File: src/rtl/rv32i_types.sv
// Types and constants that the RV32I memory-stage port shares with the writeback stage.
package rv32i_types;

  typedef enum logic [2:0] {
    la_nothing = 3'd0,
    la_lw      = 3'd1,
    la_lhw_l   = 3'd2,
    la_lhw_u   = 3'd3,
    la_lb_l    = 3'd4,
    la_lb_ml   = 3'd5,
    la_lb_mu   = 3'd6,
    la_lb_u    = 3'd7
  } load_align_t;

  typedef enum logic [1:0] {
    IDLE  = 2'd0,
    BUSY  = 2'd1,
    FAULT = 2'd2
  } dport_state_t;

  localparam logic [2:0] F3_B  = 3'b000;
  localparam logic [2:0] F3_H  = 3'b001;
  localparam logic [2:0] F3_W  = 3'b010;
  localparam logic [2:0] F3_BU = 3'b100;
  localparam logic [2:0] F3_HU = 3'b101;

endpackage

File: src/rtl/dmem_align.sv
// Combinational lane decode: alignment check, byte-lane mask, store data replication
// and the writeback lane code for a load/store request.
module dmem_align
  import rv32i_types::*;
(
  input  logic        store,
  input  logic [2:0]  funct3,
  input  logic [1:0]  addr_lo,
  input  logic [31:0] wdata,
  output logic        misalign,
  output logic [3:0]  lane_mask,
  output logic [31:0] wdata_rep,
  output load_align_t load_align
);

  always_comb begin
    misalign   = 1'b0;
    lane_mask  = 4'b0000;
    wdata_rep  = wdata;
    load_align = la_nothing;
    case (funct3)
      F3_B, F3_BU: begin
        // Unsigned variants only exist for loads.
        misalign  = store && (funct3 == F3_BU);
        lane_mask = 4'b0001 << addr_lo;
        wdata_rep = {4{wdata[7:0]}};
        case (addr_lo)
          2'd0:    load_align = la_lb_l;
          2'd1:    load_align = la_lb_ml;
          2'd2:    load_align = la_lb_mu;
          default: load_align = la_lb_u;
        endcase
      end
      F3_H, F3_HU: begin
        misalign   = addr_lo[0] || (store && (funct3 == F3_HU));
        lane_mask  = addr_lo[1] ? 4'b1100 : 4'b0011;
        wdata_rep  = {2{wdata[15:0]}};
        load_align = addr_lo[1] ? la_lhw_u : la_lhw_l;
      end
      F3_W: begin
        misalign   = (addr_lo != 2'b00);
        lane_mask  = 4'b1111;
        load_align = la_lw;
      end
      default: misalign = 1'b1;
    endcase
    if (store) load_align = la_nothing;
  end

endmodule

File: src/rtl/dmem_port.sv
// Memory-stage data port: captures one load/store, holds the dmem request stable
// until dmem_resp (or an optional timeout), and reports a one-cycle completion pulse.
module dmem_port
  import rv32i_types::*;
#(
  parameter int WAIT_LIMIT = 0
) (
  input  logic        clk,
  input  logic        rst_n,
  input  logic        req_valid,
  input  logic        req_store,
  input  logic [2:0]  req_funct3,
  input  logic [31:0] req_addr,
  input  logic [31:0] req_wdata,
  output logic        stall,
  output logic        rsp_valid,
  output logic [31:0] rsp_rdata,
  output load_align_t rsp_load_align,
  output logic        rsp_misalign,
  output logic        rsp_timeout,
  output logic [31:0] dmem_addr,
  output logic [3:0]  dmem_rmask,
  output logic [3:0]  dmem_wmask,
  output logic [31:0] dmem_wdata,
  input  logic        dmem_resp,
  input  logic [31:0] dmem_rdata
);

  localparam int CW = (WAIT_LIMIT > 0) ? $clog2(WAIT_LIMIT + 1) : 1;
  localparam logic [CW-1:0] LIMIT_LAST = (WAIT_LIMIT > 0) ? CW'(WAIT_LIMIT - 1) : '0;

  dport_state_t state_q, state_d;
  logic [29:0]  addr_q, addr_d;
  logic         store_q, store_d;
  logic [3:0]   rmask_q, rmask_d;
  logic [3:0]   wmask_q, wmask_d;
  logic [31:0]  wdata_q, wdata_d;
  load_align_t  align_q, align_d;
  logic [CW-1:0] wait_q, wait_d;

  logic         a_misalign;
  logic [3:0]   a_mask;
  logic [31:0]  a_wdata;
  load_align_t  a_align;
  logic         timeout_hit;

  dmem_align u_align (
    .store      (req_store),
    .funct3     (req_funct3),
    .addr_lo    (req_addr[1:0]),
    .wdata      (req_wdata),
    .misalign   (a_misalign),
    .lane_mask  (a_mask),
    .wdata_rep  (a_wdata),
    .load_align (a_align)
  );

  always_ff @(posedge clk or negedge rst_n) begin
    if (!rst_n) begin
      state_q <= IDLE;
      addr_q  <= '0;
      store_q <= 1'b0;
      rmask_q <= '0;
      wmask_q <= '0;
      wdata_q <= '0;
      align_q <= la_nothing;
      wait_q  <= '0;
    end else begin
      state_q <= state_d;
      addr_q  <= addr_d;
      store_q <= store_d;
      rmask_q <= rmask_d;
      wmask_q <= wmask_d;
      wdata_q <= wdata_d;
      align_q <= align_d;
      wait_q  <= wait_d;
    end
  end

  always_comb begin
    state_d        = state_q;
    addr_d         = addr_q;
    store_d        = store_q;
    rmask_d        = rmask_q;
    wmask_d        = wmask_q;
    wdata_d        = wdata_q;
    align_d        = align_q;
    wait_d         = wait_q;
    stall          = 1'b0;
    rsp_valid      = 1'b0;
    rsp_rdata      = '0;
    rsp_load_align = la_nothing;
    rsp_misalign   = 1'b0;
    rsp_timeout    = 1'b0;
    timeout_hit    = (WAIT_LIMIT > 0) && (wait_q == LIMIT_LAST);
    case (state_q)
      IDLE: begin
        if (req_valid) begin
          stall = 1'b1;
          if (a_misalign) begin
            state_d = FAULT;
          end else begin
            state_d = BUSY;
            addr_d  = req_addr[31:2];
            store_d = req_store;
            rmask_d = req_store ? 4'b0000 : a_mask;
            wmask_d = req_store ? a_mask : 4'b0000;
            wdata_d = a_wdata;
            align_d = a_align;
            wait_d  = '0;
          end
        end
      end
      BUSY: begin
        // A response arriving in the timeout cycle still counts as a normal completion.
        if (dmem_resp) begin
          rsp_valid      = 1'b1;
          rsp_rdata      = store_q ? 32'h0 : dmem_rdata;
          rsp_load_align = align_q;
          state_d        = IDLE;
        end else begin
          stall = 1'b1;
          if (timeout_hit) begin
            rsp_valid      = 1'b1;
            rsp_timeout    = 1'b1;
            rsp_load_align = align_q;
            state_d        = IDLE;
          end else if (WAIT_LIMIT > 0) begin
            wait_d = wait_q + 1'b1;
          end
        end
      end
      FAULT: begin
        rsp_valid    = 1'b1;
        rsp_misalign = 1'b1;
        state_d      = IDLE;
      end
      default: state_d = IDLE;
    endcase
    if (!rst_n) stall = 1'b0;
  end

  assign dmem_addr  = {addr_q, 2'b00};
  assign dmem_wdata = wdata_q;
  assign dmem_rmask = (state_q == BUSY) ? rmask_q : 4'b0000;
  assign dmem_wmask = (state_q == BUSY) ? wmask_q : 4'b0000;

endmodule

File: config.mk
export PLATFORM = asap7
export DESIGN_NAME = dmem_port
export DESIGN_NICKNAME = d
export VERILOG_FILES = /design/src/rtl/rv32i_types.sv /design/src/rtl/dmem_align.sv /design/src/rtl/dmem_port.sv
export SDC_FILE = /design/constraint.sdc
export NUM_CORES = 1
export LEC_CHECK = 0
export BUFFER_PORTS_ARGS = -buffer_cell BUFx2_ASAP7_75t_R
export CAP_MARGIN = 30
export CELL_PAD_IN_SITES_DETAIL_PLACEMENT = 1
export CELL_PAD_IN_SITES_GLOBAL_PLACEMENT = 2
export CORE_AREA = 0.5 0.5 15.2 15.4
export CORNER = TC
export CTS_CLUSTER_DIAMETER = 5
export DETAILED_ROUTE_END_ITERATION = 8
export DIE_AREA = 0 0 15.7 15.9
export PLACE_DENSITY = 0.77
export SETUP_SLACK_MARGIN = 2.0
export SLEW_MARGIN = 0
export SYNTH_ARGS = -nofsm -noshare
export SYNTH_HDL_FRONTEND = slang
export SYNTH_SLANG_ARGS = --single-unit
File: constraint.sdc
# times in ps, capacitances in fF
create_clock -name clk -period 280 [get_ports clk]
set_input_delay 28 -clock clk [delete_from_list [all_inputs] [get_ports clk]]
set_output_delay 28 -clock clk [all_outputs]
set_load 2 [all_outputs]
# Word level (Yosys, flattened, before mapping)
# Index checks and enable logic that the tools add are counted.
[word_totals]
reg_bits = 76
out_inout_bits = 111
elab_cells = 58
input_bits = 104
[classes]
reduce_logical = 11
bitwise = 1
n_eq_ne = 10
muxes = 28
n_shift = 1
[ops]
columns = ["op", "count"]
rows = [
  ["$mux 32", 3],
  ["$pmux 32 s2", 1],
  ["$mux 4", 5],
  ["$pmux 4 s3", 1],
  ["$mux 3", 3],
  ["$pmux 3 s3", 1],
  ["$eq 3x3->1 const B", 2],
  ["$mux 1", 6],
  ["$mux 2", 3],
  ["$pmux 2 s3", 1],
  ["$eq 2x1->1 const B", 2],
  ["$eq 2x2->1 const B", 2],
  ["$logic_not 2->1", 2],
  ["$ne 2x2->1 const B", 2],
  ["$pmux 1 s2", 2],
  ["$pmux 2 s2", 1],
  ["$reduce_or 2->1", 2],
  ["$shl 1x2->4 const A", 1],
  ["$eq 3x1->1 const B", 1],
  ["$eq 3x2->1 const B", 1],
  ["$logic_not 3->1", 1],
  ["$pmux 1 s3", 1],
  ["$reduce_and 3->1", 1],
  ["$logic_and 1x1->1", 2],
  ["4 further kinds", 4],
]

# Depth between registers and ports, before layout
# Gate-level depths: netlist (run 1).
[logic_depth]
word_depth = 7
depth_mapped = 7
ltp_nobuf = 4

# Modules after synthesis
# From an unflattened synthesis (run 1), not the netlist that was laid out.
[hier_totals]
cells_unflattened = 492
area_unflattened_um2 = 63.671
[modules_own_cells]
columns = ["mod", "area_per_inst_um2", "cells_per_inst", "instances", "seq_area_each_um2"]
rows = [
  ["dmem_port", 54.937, 391, 1, 28.810],
  ["dmem_align", 8.733, 101, 1, 0.000],
]

# Worst setup path before layout (run 1)
# OpenSTA, ideal clock, no wires.
[synth_timing]
kind = "register to register"
startpoint = "reg state_q[1]"
endpoint = "reg wdata_q[16] (netlist: dmem_wdata[16])"
arrival_time_ps = 200.1
required_ps = 256.5
stages_incl_launch_ff = 6
period_less_slack_ps = 223.6
path_buffers = 1
setup_ps = 23.5
path_slack_ps = 56.4
cell_sequence = "DFFASRHQNx1 > NAND3x1 > AOI21x1 > BUFx2 > OA211x2 > AOI21x1"
[synth_between]
elab_chain_cells = 2
[synth_rtl]
columns = ["element", "line", "rtl"]
rows = [
  ["start: declaration", "dmem_port.sv:32", "dport_state_t state_q, state_d;"],
  ["start signal: assignment", "dmem_port.sv:69", "state_q <= state_d;"],
  ["$logic_not 2->1", "dmem_port.sv:96", "case (state_q)"],
  ["$reduce_and 3->1 (no line)", "n/a", ""],
  ["end signal: assignment", "dmem_port.sv:74", "wdata_q <= wdata_d;"],
  ["end: declaration", "dmem_port.sv:37", "logic [31:0] wdata_q, wdata_d;"],
]
# No other way between the ends.
# A chain may end at the register's enable or synchronous reset.

# Worst setup path in the final report (run 1)
[layout_timing]
startpoint = "reg state_q[1]"
endpoint = "out rsp_rdata[9]"
[layout_between]
elab_chain_cells = 2
[layout_rtl]
columns = ["element", "line", "rtl"]
rows = [
  ["$eq 2x1->1", "dmem_port.sv:96", ""],
  ["$mux 32", "dmem_port.sv:96", ""],
  ["end: declaration", "dmem_port.sv:17", "output logic [31:0] rsp_rdata,"],
]
# No other way between the ends.

==> run_summary.xml, run 1 <==
<?xml version="1.0" encoding="UTF-8"?>
<metrics>
  <group name="clock_network">
    <metric name="clock_tree_from_tritoncts" unit="">built</metric>
    <metric name="cts.root.buffer_cell" unit="">BUFx4_ASAP7_75t_R</metric>
    <metric name="clk_path_buf_depth" unit="">2</metric>
    <metric name="path_clk_slew" unit="ps">25</metric>
    <metric name="numCtsBuffers" unit="">9</metric>
    <metric name="clkLatencyLatePin" unit="ps">64</metric>
    <metric name="ctsHtreeMaxLevel" unit="">3</metric>
    <metric name="clkSinkCount" unit="">76</metric>
  </group>
  <group name="worst_setup_path">
    <metric name="r2r_setup_slack" unit="ps">24</metric>
    <metric name="criticalPathCategory" unit="">reg2out</metric>
    <metric name="crit_path_max_fanout" unit="">16</metric>
    <metric name="worstPathArrival" unit="ps">263</metric>
    <metric name="timing.critical_path.to_type" unit="">primary output</metric>
    <metric name="startpoint_class" unit="">register</metric>
    <metric name="setup.worst_path.end" unit="">rsp_rdata[9]</metric>
    <metric name="reg2regPathDepth" unit="">5</metric>
    <metric name="timing.critical_path.slowest_cell_delay" unit="ps">63</metric>
    <metric name="setup.worst_path.start" unit="">state_q[1]$_DFFE_PN0P_</metric>
    <metric name="regToRegEndpoint" unit="">addr_q[14]$_DFFE_PN0P_</metric>
    <metric name="worst_path_max_delay_cell" unit="">DFFASRHQNx1_ASAP7_75t_R</metric>
    <metric name="crit_chain" unit="">BUFx3 &gt; AND4x2 &gt; BUFx6f &gt; AND2x2 &gt; BUFx2</metric>
    <metric name="crit_required" unit="ps">252</metric>
    <metric name="worstReg2RegStart" unit="">state_q[0]$_DFFE_PN0P_</metric>
  </group>
  <group name="place">
    <metric name="post-place-cells" unit="">840</metric>
    <metric name="place_hpwl" unit="um">1290</metric>
    <metric name="setup_ws_pre_cts" unit="ps">26.3</metric>
    <metric name="place.gp.congestion" unit="">0.537</metric>
    <metric name="placement.io_buffers" unit="">211</metric>
  </group>
  <group name="synth">
    <metric name="synth_area" unit="sq um">61.2</metric>
    <metric name="number_of_cells_produced_by_synthesis" unit="">463</metric>
    <metric name="synth_sequential_area_ratio" unit="">0.471</metric>
    <metric name="synth_cell_type_count" unit="">26</metric>
    <metric name="yosys_warnings" unit="">1</metric>
    <metric name="avgSynthCellArea" unit="sq um">0.132</metric>
    <metric name="ys_ff_latch" unit="">76</metric>
  </group>
  <group name="run_status">
    <metric name="status" unit="">complete, but fails checks</metric>
    <metric name="violations" unit="">setup timing</metric>
  </group>
  <group name="floorplanning">
    <metric name="start_util" unit="">0.281</metric>
    <metric name="core_region_area" unit="sq um">217</metric>
    <metric name="rows" unit="">55</metric>
    <metric name="die_width" unit="um">15.7</metric>
    <metric name="floorplan.die_area" unit="sq um">250</metric>
    <metric name="die-height" unit="um">15.9</metric>
    <metric name="ioPinCount" unit="">215</metric>
  </group>
  <group name="cells_and_area">
    <metric name="n_antenna_cell" unit="">0</metric>
    <metric name="layout.cells.most_common" unit="">BUFx2_ASAP7_75t_R</metric>
    <metric name="area_growth" unit="%">44.9</metric>
    <metric name="final_net_count" unit="">907</metric>
    <metric name="most-common-layout-cells" unit="">241 x BUFx2_ASAP7_75t_R, 85 x INVx1_ASAP7_75t_R, 76 x DFFASRHQNx1_ASAP7_75t_R, 76 x TIEHIx1_ASAP7_75t_R, 74 x AND2x2_ASAP7_75t_R</metric>
    <metric name="fillers" unit="">1491</metric>
    <metric name="final_layout_size_suffix_gt1_frac" unit="">0.562</metric>
    <metric name="finish.cell_count_without_fillers" unit="">918</metric>
  </group>
  <group name="routing">
    <metric name="drt_wl_total" unit="um">1740</metric>
    <metric name="firstDrtPassIters" unit="">4</metric>
    <metric name="ant_nets_after_route" unit="">0</metric>
    <metric name="detailroute.via_count" unit="">5395</metric>
    <metric name="detail_route.vias_per_cell" unit="">5.88</metric>
    <metric name="detailedRoute.firstIterationViolations" unit="">90</metric>
    <metric name="routed_wire_length_per_instance" unit="um">1.89</metric>
    <metric name="post-route-drc-count" unit="">0</metric>
  </group>
  <group name="sta">
    <metric name="final-setup-viol-count" unit="">36</metric>
    <metric name="grt_setup_unrepaired" unit="">true</metric>
    <metric name="slew-limit-headroom" unit="">0.609</metric>
    <metric name="fin_crit_sh" unit="">1.04</metric>
    <metric name="timing_max_transition_violations_final" unit="">0</metric>
    <metric name="worst-slew-pin-transition" unit="ps">125</metric>
    <metric name="final_hold_viol_count" unit="">0</metric>
    <metric name="setup_ws" unit="ps">-11.1</metric>
    <metric name="finClkSkew" unit="ps">3.77</metric>
    <metric name="maxClockFrequency" unit="MHz">3440</metric>
    <metric name="fin_crit" unit="ps">291</metric>
  </group>
  <group name="pwr">
    <metric name="cellPowerDensity" unit="mW/mm^2">12500</metric>
    <metric name="pwr-share-comb" unit="">0.397</metric>
    <metric name="total_leakage_power" unit="uW">0.0722</metric>
    <metric name="internal_power" unit="uW">721</metric>
    <metric name="irDropWorstVdd" unit="uV">3020</metric>
    <metric name="sequentialPowerShare" unit="">0.406</metric>
    <metric name="swShare" unit="">0.347</metric>
    <metric name="clock_power_share" unit="">0.197</metric>
    <metric name="p_sw" unit="uW">384</metric>
  </group>
  <group name="global_routing">
    <metric name="globalRouteOverflowTotal" unit="">0</metric>
    <metric name="tot_gr_track_use" unit="">0.0859</metric>
    <metric name="maximum_number_of_pins_on_one_net_before_global_route_repair" unit="">77</metric>
    <metric name="number_of_global_route_vias_before_repair" unit="">5403</metric>
    <metric name="grt_pass1_wl" unit="um">2720</metric>
  </group>
  <group name="min_path">
    <metric name="holdCritPathClass" unit="">in2reg</metric>
  </group>
  <group name="flow_run">
    <metric name="cap_viol_max_count" unit="">0</metric>
  </group>
</metrics>
==> sequential cells by signal, indices dropped and copies added (netlist names) <==
| name | flops |
|---|---|
| dmem_wdata | 32 |
| store_q | 1 |
| wmask_q | 4 |
| state_q | 2 |
| rmask_q | 4 |
| addr_q | 30 |
| align_q | 3 |
==> cell families (layout without fill, tap and decap cells) <==
| kind of cell | after synthesis | in the layout | share of synthesized area |
|---|---|---|---|
| compound gates | 124 | 124 | 0.212 |
| buf+inv | 119 | 387 | 0.110 |
| simple gates | 142 | 142 | 0.205 |
| flops | 76 | 76 | 0.471 |
| other cells | 2 | 79 | 0.00143 |
==> worst max-delay path: cells and delay by family (launching register included) <==
kind                   cells  cell delay (ps)
buffers and inverters      3               71
and+or+nand+nor            2               64
DFF                        1               63
==> layout make-up <==
type | instances | area [sq um] | share of cell area
tie cells | 79 | 3.46 | 0.0390
clock inverters | 4 | 0.379 | 0.00428
clock buffers | 12 | 1.37 | 0.0155
inverters | 86 | 3.79 | 0.0428
well taps | 110 | 3.21 | 0.0362
flip-flops and latches | 76 | 28.8 | 0.325
multi-input cells | 266 | 25.6 | 0.288
repair buffers | 285 | 22.1 | 0.249
==> Yosys cell counts <==
| library cell | count | area [sq um] |
|---|---|---|
| INVx1_ASAP7_75t_R | 86 | 3.76 |
| DFFASRHQNx1_ASAP7_75t_R | 76 | 28.8 |
| AND2x2_ASAP7_75t_R | 74 | 6.47 |
| AO21x1_ASAP7_75t_R | 37 | 3.24 |
| OA211x2_ASAP7_75t_R | 26 | 3.03 |
| NAND2x1_ASAP7_75t_R | 24 | 2.10 |
| BUFx2_ASAP7_75t_R | 23 | 1.68 |
| AO21x2_ASAP7_75t_R | 20 | 2.04 |
| OA21x2_ASAP7_75t_R | 19 | 1.94 |
| AOI21x1_ASAP7_75t_R | 17 | 1.98 |
| AND3x1_ASAP7_75t_R | 12 | 1.05 |
| OR3x1_ASAP7_75t_R | 10 | 0.875 |
| OR2x2_ASAP7_75t_R | 9 | 0.787 |
| NOR2x1_ASAP7_75t_R | 8 | 0.700 |
| BUFx3_ASAP7_75t_R | 4 | 0.350 |
| BUFx6f_ASAP7_75t_R | 4 | 0.583 |
| OAI21x1_ASAP7_75t_R | 3 | 0.350 |
| OR4x1_ASAP7_75t_R | 3 | 0.306 |
| AND4x1_ASAP7_75t_R | 1 | 0.102 |
| AO221x1_ASAP7_75t_R | 1 | 0.146 |
| AO31x2_ASAP7_75t_R | 1 | 0.233 |
| BUFx12f_ASAP7_75t_R | 1 | 0.262 |
| BUFx4f_ASAP7_75t_R | 1 | 0.117 |
| NAND3x1_ASAP7_75t_R | 1 | 0.160 |
| TIEHIx1_ASAP7_75t_R | 1 | 0.0437 |
| TIELOx1_ASAP7_75t_R | 1 | 0.0437 |
==> worst min path at each step <==
stage / startpoint / end / slack, ps / cells after the start
after floorplan: rst_n / addr_q[0]$_DFFE_PN0P_ / 7 / 0
after global placement: dmem_wdata[24]$_DFFE_PN0P_ / dmem_wdata[24]$_DFFE_PN0P_ / 58 / 1
after detailed placement: dmem_wdata[26]$_DFFE_PN0P_ / dmem_wdata[26]$_DFFE_PN0P_ / 58 / 1
after CTS: req_wdata[7] / dmem_wdata[7]$_DFFE_PN0P_ / 1 / 3
after global routing: req_addr[1] / align_q[1]$_DFFE_PN0P_ / 2 / 4
final: req_addr[1] / align_q[1]$_DFFE_PN0P_ / 5 / 4
==> repair_timing <==
item / CTS / global route
hold buffers: 53 / 3
endpoints found under the setup margin: 39 / 37
resized for setup: 29 / 14
pin swaps: 0 / 2
setup buffers: 3 / 2
cloned: 1 / 0
endpoints found under the hold margin: 75 / 3
==> routing by layer <==
metal / track usage / routed length (um) / share of wire
M7: 0 / 0 / 0
M6: 0 / 0 / 0
M5: 0.0261 / 58 / 0.033
M4: 0.0382 / 183 / 0.11
M3: 0.174 / 824 / 0.47
M2: 0.182 / 669 / 0.39
==> through the flow <==
stage | hold slack [ps] | total power, uW | area [sq um] | utilization | setup TNS, ps
after floorplan | 6.84 | 715 | 64.5 | - | 0
after global placement | 58.1 | 871 | 81.4 | 0.375 | 0
after detailed placement | 58.1 | 876 | 81.4 | 0.375 | 0
after CTS | 1.11 | 1110 | 87.9 | 0.404 | -348
after global routing | 1.86 | 1150 | 88.6 | 0.408 | -682
final | 4.92 | 1110 | 88.6 | 0.408 | -228
==> power by group through the flow <==
| stage | clock, uW | sequential, uW | combinational (uW) |
|---|---|---|---|
| after floorplan | 0 | 453 | 261 |
| after global placement | 0 | 458 | 413 |
| after detailed placement | 0 | 459 | 417 |
| after CTS | 223 | 450 | 437 |
| after global routing | 235 | 454 | 463 |
| final | 218 | 449 | 438 |
(Power assumes the default switching activity.)
==> run 2: changes to the inputs <==
- clock period: 280 -> 310 ps (I/O delays scaled with it)
==> run_summary.xml, run 2 (synthesis results as in run 1) <==
<?xml version="1.0" encoding="UTF-8"?>
<metrics>
  <group name="pwr">
    <metric name="irDropWorstVdd" unit="uV">2450</metric>
    <metric name="swShare" unit="">0.354</metric>
    <metric name="cellPowerDensity" unit="mW/mm^2">11300</metric>
    <metric name="p_sw" unit="uW">348</metric>
    <metric name="pwr-share-comb" unit="">0.394</metric>
    <metric name="clock_power_share" unit="">0.194</metric>
    <metric name="total_leakage_power" unit="uW">0.0690</metric>
    <metric name="sequentialPowerShare" unit="">0.412</metric>
    <metric name="internal_power" unit="uW">635</metric>
  </group>
  <group name="cells_and_area">
    <metric name="fillers" unit="">1508</metric>
    <metric name="area_used_by_multi_input_combinational_logic" unit="sq um">25.5</metric>
    <metric name="final_layout_size_suffix_gt1_frac" unit="">0.554</metric>
    <metric name="n_antenna_cell" unit="">0</metric>
    <metric name="area_growth" unit="%">42.4</metric>
    <metric name="seq_area" unit="sq um">28.8</metric>
    <metric name="number_of_flip_flops_under_the_largest_register_name" unit="">32</metric>
    <metric name="final_net_count" unit="">897</metric>
    <metric name="layout.cells.most_common" unit="">BUFx2_ASAP7_75t_R</metric>
    <metric name="most-common-layout-cells" unit="">252 x BUFx2_ASAP7_75t_R, 86 x INVx1_ASAP7_75t_R, 76 x DFFASRHQNx1_ASAP7_75t_R, 76 x TIEHIx1_ASAP7_75t_R, 74 x AND2x2_ASAP7_75t_R</metric>
    <metric name="postLayoutCoreUtil" unit="">0.401</metric>
  </group>
  <group name="clock_network">
    <metric name="clkLatencyLatePin" unit="ps">64</metric>
    <metric name="clock_tree_from_tritoncts" unit="">built</metric>
    <metric name="path_clk_slew" unit="ps">26</metric>
    <metric name="clkSinkCount" unit="">76</metric>
    <metric name="cts.root.buffer_cell" unit="">BUFx4_ASAP7_75t_R</metric>
    <metric name="clk_path_buf_depth" unit="">2</metric>
    <metric name="ctsHtreeMaxLevel" unit="">3</metric>
    <metric name="numCtsBuffers" unit="">9</metric>
  </group>
  <group name="worst_setup_path">
    <metric name="worst_path_max_delay_cell" unit="">DFFASRHQNx1_ASAP7_75t_R</metric>
    <metric name="crit_required" unit="ps">279</metric>
    <metric name="timing.critical_path.slowest_cell_delay" unit="ps">64</metric>
    <metric name="worstPathArrival" unit="ps">270</metric>
    <metric name="crit_chain" unit="">BUFx3 &gt; AND4x2 &gt; BUFx6f &gt; AND2x2 &gt; BUFx2</metric>
    <metric name="critical_path_buffers_and_inverters" unit="">3</metric>
    <metric name="timing.critical_path.to_type" unit="">primary output</metric>
    <metric name="r2r_setup_slack" unit="ps">43</metric>
    <metric name="reg2regPathDepth" unit="">6</metric>
    <metric name="crit_path_max_fanout" unit="">16</metric>
    <metric name="startpoint_class" unit="">register</metric>
    <metric name="worstReg2RegStart" unit="">state_q[0]$_DFFE_PN0P_</metric>
    <metric name="timing.critical_path.max_delay_family" unit="">buffers and inverters</metric>
    <metric name="regToRegEndpoint" unit="">addr_q[20]$_DFFE_PN0P_</metric>
    <metric name="criticalPathCategory" unit="">reg2out</metric>
  </group>
  <group name="floorplanning">
    <metric name="die-height" unit="um">15.9</metric>
    <metric name="start_util" unit="">0.281</metric>
    <metric name="rows" unit="">55</metric>
    <metric name="floorplan.die_area" unit="sq um">250</metric>
    <metric name="core_region_area" unit="sq um">217</metric>
    <metric name="ioPinCount" unit="">215</metric>
    <metric name="die_width" unit="um">15.7</metric>
  </group>
  <group name="global_routing">
    <metric name="m4_usage" unit="">0.0387</metric>
    <metric name="grt.m3_usage" unit="">0.168</metric>
    <metric name="grt_use_m2" unit="">0.177</metric>
    <metric name="maximum_number_of_pins_on_one_net_before_global_route_repair" unit="">77</metric>
    <metric name="tot_gr_track_use" unit="">0.0829</metric>
    <metric name="grt_busiest_layer" unit="">M2</metric>
    <metric name="globalRouteOverflowTotal" unit="">0</metric>
    <metric name="grt_pass1_wl" unit="um">2600</metric>
    <metric name="number_of_global_route_vias_before_repair" unit="">5263</metric>
  </group>
  <group name="min_path">
    <metric name="holdCritPathClass" unit="">in2reg</metric>
    <metric name="hold_start" unit="">req_wdata[29]</metric>
    <metric name="hold-path-endpoint" unit="">dmem_wdata[29]$_DFFE_PN0P_</metric>
    <metric name="worstHoldPathCells" unit="">4</metric>
  </group>
  <group name="sta">
    <metric name="slew-limit-headroom" unit="">0.511</metric>
    <metric name="timing_max_transition_violations_final" unit="">0</metric>
    <metric name="grt_setup_unrepaired" unit="">true</metric>
    <metric name="maxClockFrequency" unit="MHz">3320</metric>
    <metric name="worst-slew-pin-transition" unit="ps">157</metric>
    <metric name="fin_crit_sh" unit="">0.971</metric>
    <metric name="finClkSkew" unit="ps">3.92</metric>
    <metric name="final-setup-viol-count" unit="">0</metric>
    <metric name="final_hold_viol_count" unit="">0</metric>
    <metric name="hold_slack" unit="ps">2.12</metric>
    <metric name="fin_crit" unit="ps">301</metric>
  </group>
  <group name="routing">
    <metric name="firstDrtPassIters" unit="">4</metric>
    <metric name="post-route-drc-count" unit="">0</metric>
    <metric name="detailedRoute.firstIterationViolations" unit="">78</metric>
    <metric name="ant_nets_after_route" unit="">0</metric>
    <metric name="detail_route.vias_per_cell" unit="">5.90</metric>
    <metric name="drt_wl_total" unit="um">1720</metric>
    <metric name="detailroute.via_count" unit="">5354</metric>
    <metric name="routed_wire_length_per_instance" unit="um">1.90</metric>
  </group>
  <group name="place">
    <metric name="place_hpwl" unit="um">1300</metric>
    <metric name="place.gp.congestion" unit="">0.530</metric>
    <metric name="placement.io_buffers" unit="">211</metric>
  </group>
  <group name="flow_run">
    <metric name="cap_viol_max_count" unit="">0</metric>
  </group>
  <group name="run_status">
    <metric name="status" unit="">complete, no violations</metric>
  </group>
</metrics>
-- run 2: how the worst max path moves through the flow --
| stage | start | end | slack [ps] | cells after the start |
|---|---|---|---|---|
| 4_1_cts | state_q[1]$_DFFE_PN0P_ | rsp_rdata[16] | 3 | 5 |
| 5_1_grt | state_q[1]$_DFFE_PN0P_ | rsp_rdata[5] | -3 | 5 |
| 3_5_place_dp | req_funct3[0] | dmem_wdata[7]$_DFFE_PN0P_ | 43 | 6 |
| 3_3_place_gp | req_funct3[1] | rmask_q[3]$_DFFE_PN0P_ | 47 | 6 |
| 6_report | state_q[1]$_DFFE_PN0P_ | rsp_rdata[30] | 9 | 5 |
| 2_1_floorplan | state_q[1]$_DFFE_PN0P_ | dmem_wdata[16]$_DFFE_PN0P_ | 86 | 5 |
-- run 2: timing repair --
| item | in CTS | in global routing |
|---|---|---|
| resized for setup | 3 | 11 |
| endpoints found under the setup margin | 32 | 32 |
| pin swaps | 0 | 0 |
| hold buffers | 39 | 9 |
| endpoints found under the hold margin | 42 | 9 |
| setup buffers | 2 | 1 |
| cloned | 0 | 1 |
-- run 2: worst register-to-register path: stages, from the launching register on --
cell and delay, ps:
DFFASRHQNx1_ASAP7_75t_R 64, BUFx3_ASAP7_75t_R 26, NAND3x1_ASAP7_75t_R 15, AOI21x1_ASAP7_75t_R 18, BUFx3_ASAP7_75t_R 63, AND2x2_ASAP7_75t_R 48, AO21x2_ASAP7_75t_R 17
-- run 2: through the flow --
stage | setup TNS, ps | cell area, sq um | setup WS [ps] | cells | power (uW)
final | 0 | 87.1 | 8.89 | 908 | 983
after global routing | -16.9 | 87.1 | -2.51 | 908 | 1020
after CTS | 0 | 86.1 | 3.34 | 897 | 989
after detailed placement | 0 | 81.3 | 43.1 | 840 | 789
after global placement | 0 | 81.3 | 47.1 | 840 | 785
after floorplan | 0 | 64.5 | 86.3 | 540 | 645
-- run 2: layout make-up --
cell class	count	share of cell area
timing repair buffer	275	0.237
clock inverter	6	0.00653
multi-input combinational	266	0.293
tie	79	0.0397
inverter	86	0.0432
sequential	76	0.331
tap	110	0.0368
clock buffer	10	0.0129
-- run 2: metal layers --
layer	wire length, um	vias up
M5	50	0
M6	0	0
M3	816	319
M1	-	2036
M2	653	2914
M7	0	-
M4	201	85
-- run 2: power groups by stage --
stage          Clock (uW)  Combinational [uW]  Sequential, uW
4_1_cts               196                 387             406
5_1_grt               204                 409             410
6_report              191                 387             405
3_5_place_dp            0                 374             415
3_3_place_gp            0                 371             414
2_1_floorplan           0                 236             409
==> run 3: changes to the inputs <==
--- a/config.mk
+++ b/config.mk
@@ -9,5 +9,3 @@
 export CAP_MARGIN = 30
-export CELL_PAD_IN_SITES_DETAIL_PLACEMENT = 1
-export CELL_PAD_IN_SITES_GLOBAL_PLACEMENT = 2
-export CORE_AREA = 0.5 0.5 15.2 15.4
+export CORE_AREA = 0.5 0.5 11.8 12
 export CORNER = TC
@@ -15,4 +13,4 @@
 export DETAILED_ROUTE_END_ITERATION = 8
-export DIE_AREA = 0 0 15.7 15.9
-export PLACE_DENSITY = 0.77
+export DIE_AREA = 0 0 12.3 12.5
+export PLACE_DENSITY = 0.78
 export SETUP_SLACK_MARGIN = 2.0
==> constraint.sdc (replaced) <==
# times in ps, capacitances in fF
create_clock -name clk -period 310 [get_ports clk]
set_input_delay 46.5 -clock clk [delete_from_list [all_inputs] [get_ports clk]]
set_output_delay 46.5 -clock clk [all_outputs]
set_load 2 [all_outputs]
==> run_summary.xml, run 3 (synthesis results as in run 1) <==
<?xml version="1.0" encoding="UTF-8"?>
<metrics>
  <group name="cells_and_area">
    <metric name="fillers" unit="">703</metric>
    <metric name="number_of_flip_flops_under_the_largest_register_name" unit="">32</metric>
    <metric name="final_layout_size_suffix_gt1_frac" unit="">0.526</metric>
    <metric name="area_growth" unit="%">36.3</metric>
    <metric name="final_net_count" unit="">848</metric>
    <metric name="layout.cells.most_common" unit="">BUFx2_ASAP7_75t_R</metric>
    <metric name="most-common-layout-cells" unit="">207 x BUFx2_ASAP7_75t_R, 86 x INVx1_ASAP7_75t_R, 76 x DFFASRHQNx1_ASAP7_75t_R, 76 x TIEHIx1_ASAP7_75t_R, 74 x AND2x2_ASAP7_75t_R</metric>
    <metric name="n_antenna_cell" unit="">0</metric>
    <metric name="finish.cell_count_without_fillers" unit="">833</metric>
  </group>
  <group name="worst_setup_path">
    <metric name="timing.critical_path.to_type" unit="">primary output</metric>
    <metric name="setup.worst_path.end" unit="">rsp_rdata[23]</metric>
    <metric name="crit_path_max_fanout" unit="">16</metric>
    <metric name="worstReg2RegStart" unit="">state_q[1]$_DFFE_PN0P_</metric>
    <metric name="crit_required" unit="ps">264</metric>
    <metric name="startpoint_class" unit="">register</metric>
    <metric name="reg2regPathDepth" unit="">6</metric>
    <metric name="setup.worst_path.start" unit="">state_q[0]$_DFFE_PN0P_</metric>
    <metric name="r2r_setup_slack" unit="ps">36</metric>
    <metric name="criticalPathCategory" unit="">reg2out</metric>
    <metric name="worstPathArrival" unit="ps">256</metric>
    <metric name="regToRegEndpoint" unit="">dmem_wdata[19]$_DFFE_PN0P_</metric>
  </group>
  <group name="pwr">
    <metric name="cellPowerDensity" unit="mW/mm^2">12100</metric>
    <metric name="total_leakage_power" unit="uW">0.0667</metric>
    <metric name="clock_power_share" unit="">0.223</metric>
    <metric name="pwr-share-comb" unit="">0.372</metric>
    <metric name="internal_power" unit="uW">680</metric>
    <metric name="sequentialPowerShare" unit="">0.404</metric>
    <metric name="irDropWorstVdd" unit="uV">6890</metric>
    <metric name="p_sw" unit="uW">325</metric>
    <metric name="swShare" unit="">0.323</metric>
  </group>
  <group name="clock_network">
    <metric name="clkSinkCount" unit="">76</metric>
    <metric name="clkLatencyLatePin" unit="ps">61</metric>
    <metric name="clk_path_buf_depth" unit="">2</metric>
    <metric name="cts.root.buffer_cell" unit="">BUFx4_ASAP7_75t_R</metric>
    <metric name="numCtsBuffers" unit="">9</metric>
    <metric name="ctsHtreeMaxLevel" unit="">3</metric>
    <metric name="holdBufCountCts" unit="">0</metric>
    <metric name="clock_tree_from_tritoncts" unit="">built</metric>
    <metric name="path_clk_slew" unit="ps">22</metric>
  </group>
  <group name="place">
    <metric name="setup_ws_pre_cts" unit="ps">37.1</metric>
    <metric name="place.gp.congestion" unit="">0.561</metric>
    <metric name="post-place-cells" unit="">813</metric>
    <metric name="placement.io_buffers" unit="">211</metric>
    <metric name="place_hpwl" unit="um">1070</metric>
  </group>
  <group name="routing">
    <metric name="detail_route.vias_per_cell" unit="">6.06</metric>
    <metric name="ant_nets_after_route" unit="">0</metric>
    <metric name="detailedRoute.firstIterationViolations" unit="">124</metric>
    <metric name="detailroute.via_count" unit="">5047</metric>
    <metric name="post-route-drc-count" unit="">0</metric>
    <metric name="firstDrtPassIters" unit="">4</metric>
    <metric name="routed_wire_length_per_instance" unit="um">1.67</metric>
    <metric name="drt_wl_total" unit="um">1390</metric>
  </group>
  <group name="sta">
    <metric name="final_hold_viol_count" unit="">8</metric>
    <metric name="hold_slack" unit="ps">-2.29</metric>
    <metric name="slew-limit-headroom" unit="">0.311</metric>
    <metric name="setup_ws" unit="ps">7.48</metric>
    <metric name="final-setup-viol-count" unit="">0</metric>
    <metric name="fin_crit_sh" unit="">0.976</metric>
    <metric name="grt_setup_unrepaired" unit="">true</metric>
    <metric name="finClkSkew" unit="ps">2.98</metric>
    <metric name="fin_crit" unit="ps">303</metric>
    <metric name="timing_max_transition_violations_final" unit="">0</metric>
    <metric name="maxClockFrequency" unit="MHz">3310</metric>
    <metric name="worst-slew-pin-transition" unit="ps">221</metric>
  </group>
  <group name="floorplanning">
    <metric name="rows" unit="">42</metric>
    <metric name="ioPinCount" unit="">215</metric>
    <metric name="core_region_area" unit="sq um">127</metric>
    <metric name="die-height" unit="um">12.5</metric>
    <metric name="floorplan.die_area" unit="sq um">154</metric>
    <metric name="die_width" unit="um">12.3</metric>
    <metric name="start_util" unit="">0.480</metric>
  </group>
  <group name="global_routing">
    <metric name="grt_pass1_wl" unit="um">2180</metric>
    <metric name="tot_gr_track_use" unit="">0.111</metric>
    <metric name="number_of_global_route_vias_before_repair" unit="">4811</metric>
    <metric name="maximum_number_of_pins_on_one_net_before_global_route_repair" unit="">78</metric>
    <metric name="globalRouteOverflowTotal" unit="">0</metric>
  </group>
  <group name="min_path">
    <metric name="holdCritPathClass" unit="">in2async</metric>
  </group>
  <group name="flow_run">
    <metric name="cap_viol_max_count" unit="">0</metric>
  </group>
  <group name="run_status">
    <metric name="violations" unit="">hold timing</metric>
    <metric name="status" unit="">complete, but fails checks</metric>
  </group>
</metrics>
-- run 3: changes by cell type in the layout (fill, tap and decap cells not counted), sizes merged --
cell | previous run | this run
BUF | 285 | 241
INV | 92 | 87
-- run 3: layout make-up --
| class | instances | area, sq um | share of cell area |
|---|---|---|---|
| timing repair buffer | 226 | 17.2 | 0.206 |
| clock buffer | 15 | 2.08 | 0.0250 |
| tap | 84 | 2.45 | 0.0294 |
| clock inverter | 1 | 0.0729 | 0.000875 |
| sequential | 76 | 28.8 | 0.346 |
| multi-input combinational | 266 | 25.6 | 0.307 |
| inverter | 86 | 3.76 | 0.0451 |
| tie | 79 | 3.46 | 0.0415 |
-- run 3: timing repair --
item	CTS	global route
setup buffers	2	1
endpoints found under the setup margin	37	36
resized for setup	3	9
endpoints found under the hold margin	0	0
gates cloned	0	1
-- run 3: worst min path at each step --
stage | end | startpoint
2_1_floorplan | addr_q[0]$_DFFE_PN0P_ | rst_n
3_3_place_gp | dmem_wdata[24]$_DFFE_PN0P_ | dmem_wdata[24]$_DFFE_PN0P_
4_1_cts | store_q$_DFFE_PN0P_ | req_store
3_5_place_dp | dmem_wdata[23]$_DFFE_PN0P_ | dmem_wdata[23]$_DFFE_PN0P_
6_report | addr_q[8]$_DFFE_PN0P_ | rst_n
5_1_grt | addr_q[7]$_DFFE_PN0P_ | rst_n
-- run 3: power by group through the flow --
stage / logic, uW / clock network (uW) / registers, uW
final: 374 / 224 / 406
after global routing: 393 / 235 / 411
after CTS: 374 / 227 / 407
after detailed placement: 369 / 0 / 416
after global placement: 367 / 0 / 414
after floorplan: 236 / 0 / 409
-- run 3: critical path: stages (launching register included) --
cell and delay [ps]:
DFFASRHQNx1_ASAP7_75t_R 65, INVx1_ASAP7_75t_R 18, AND4x2_ASAP7_75t_R 41, BUFx6f_ASAP7_75t_R 26
AND2x2_ASAP7_75t_R 23, BUFx2_ASAP7_75t_R 20
-- run 3: stage by stage --
stage	setup TNS (ps)	utilization	total power, uW	cell area [sq um]
after floorplan	0	-	645	64.5
after global placement	0	0.633	781	80.6
after detailed placement	0	0.633	785	80.6
after CTS	0	0.652	1010	83.0
after global routing	-67.5	0.654	1040	83.4
final	0	0.654	1000	83.4
-- run 3: metal layers --
layer  vias up  routed length, um  global-route usage
M7           -                  0                   0
M6           0                  0                   0
M5           0                 60              0.0397
M4          88                189              0.0391
M3         417                669               0.227
M2        2604                474               0.238
M1        1938                  -                   -
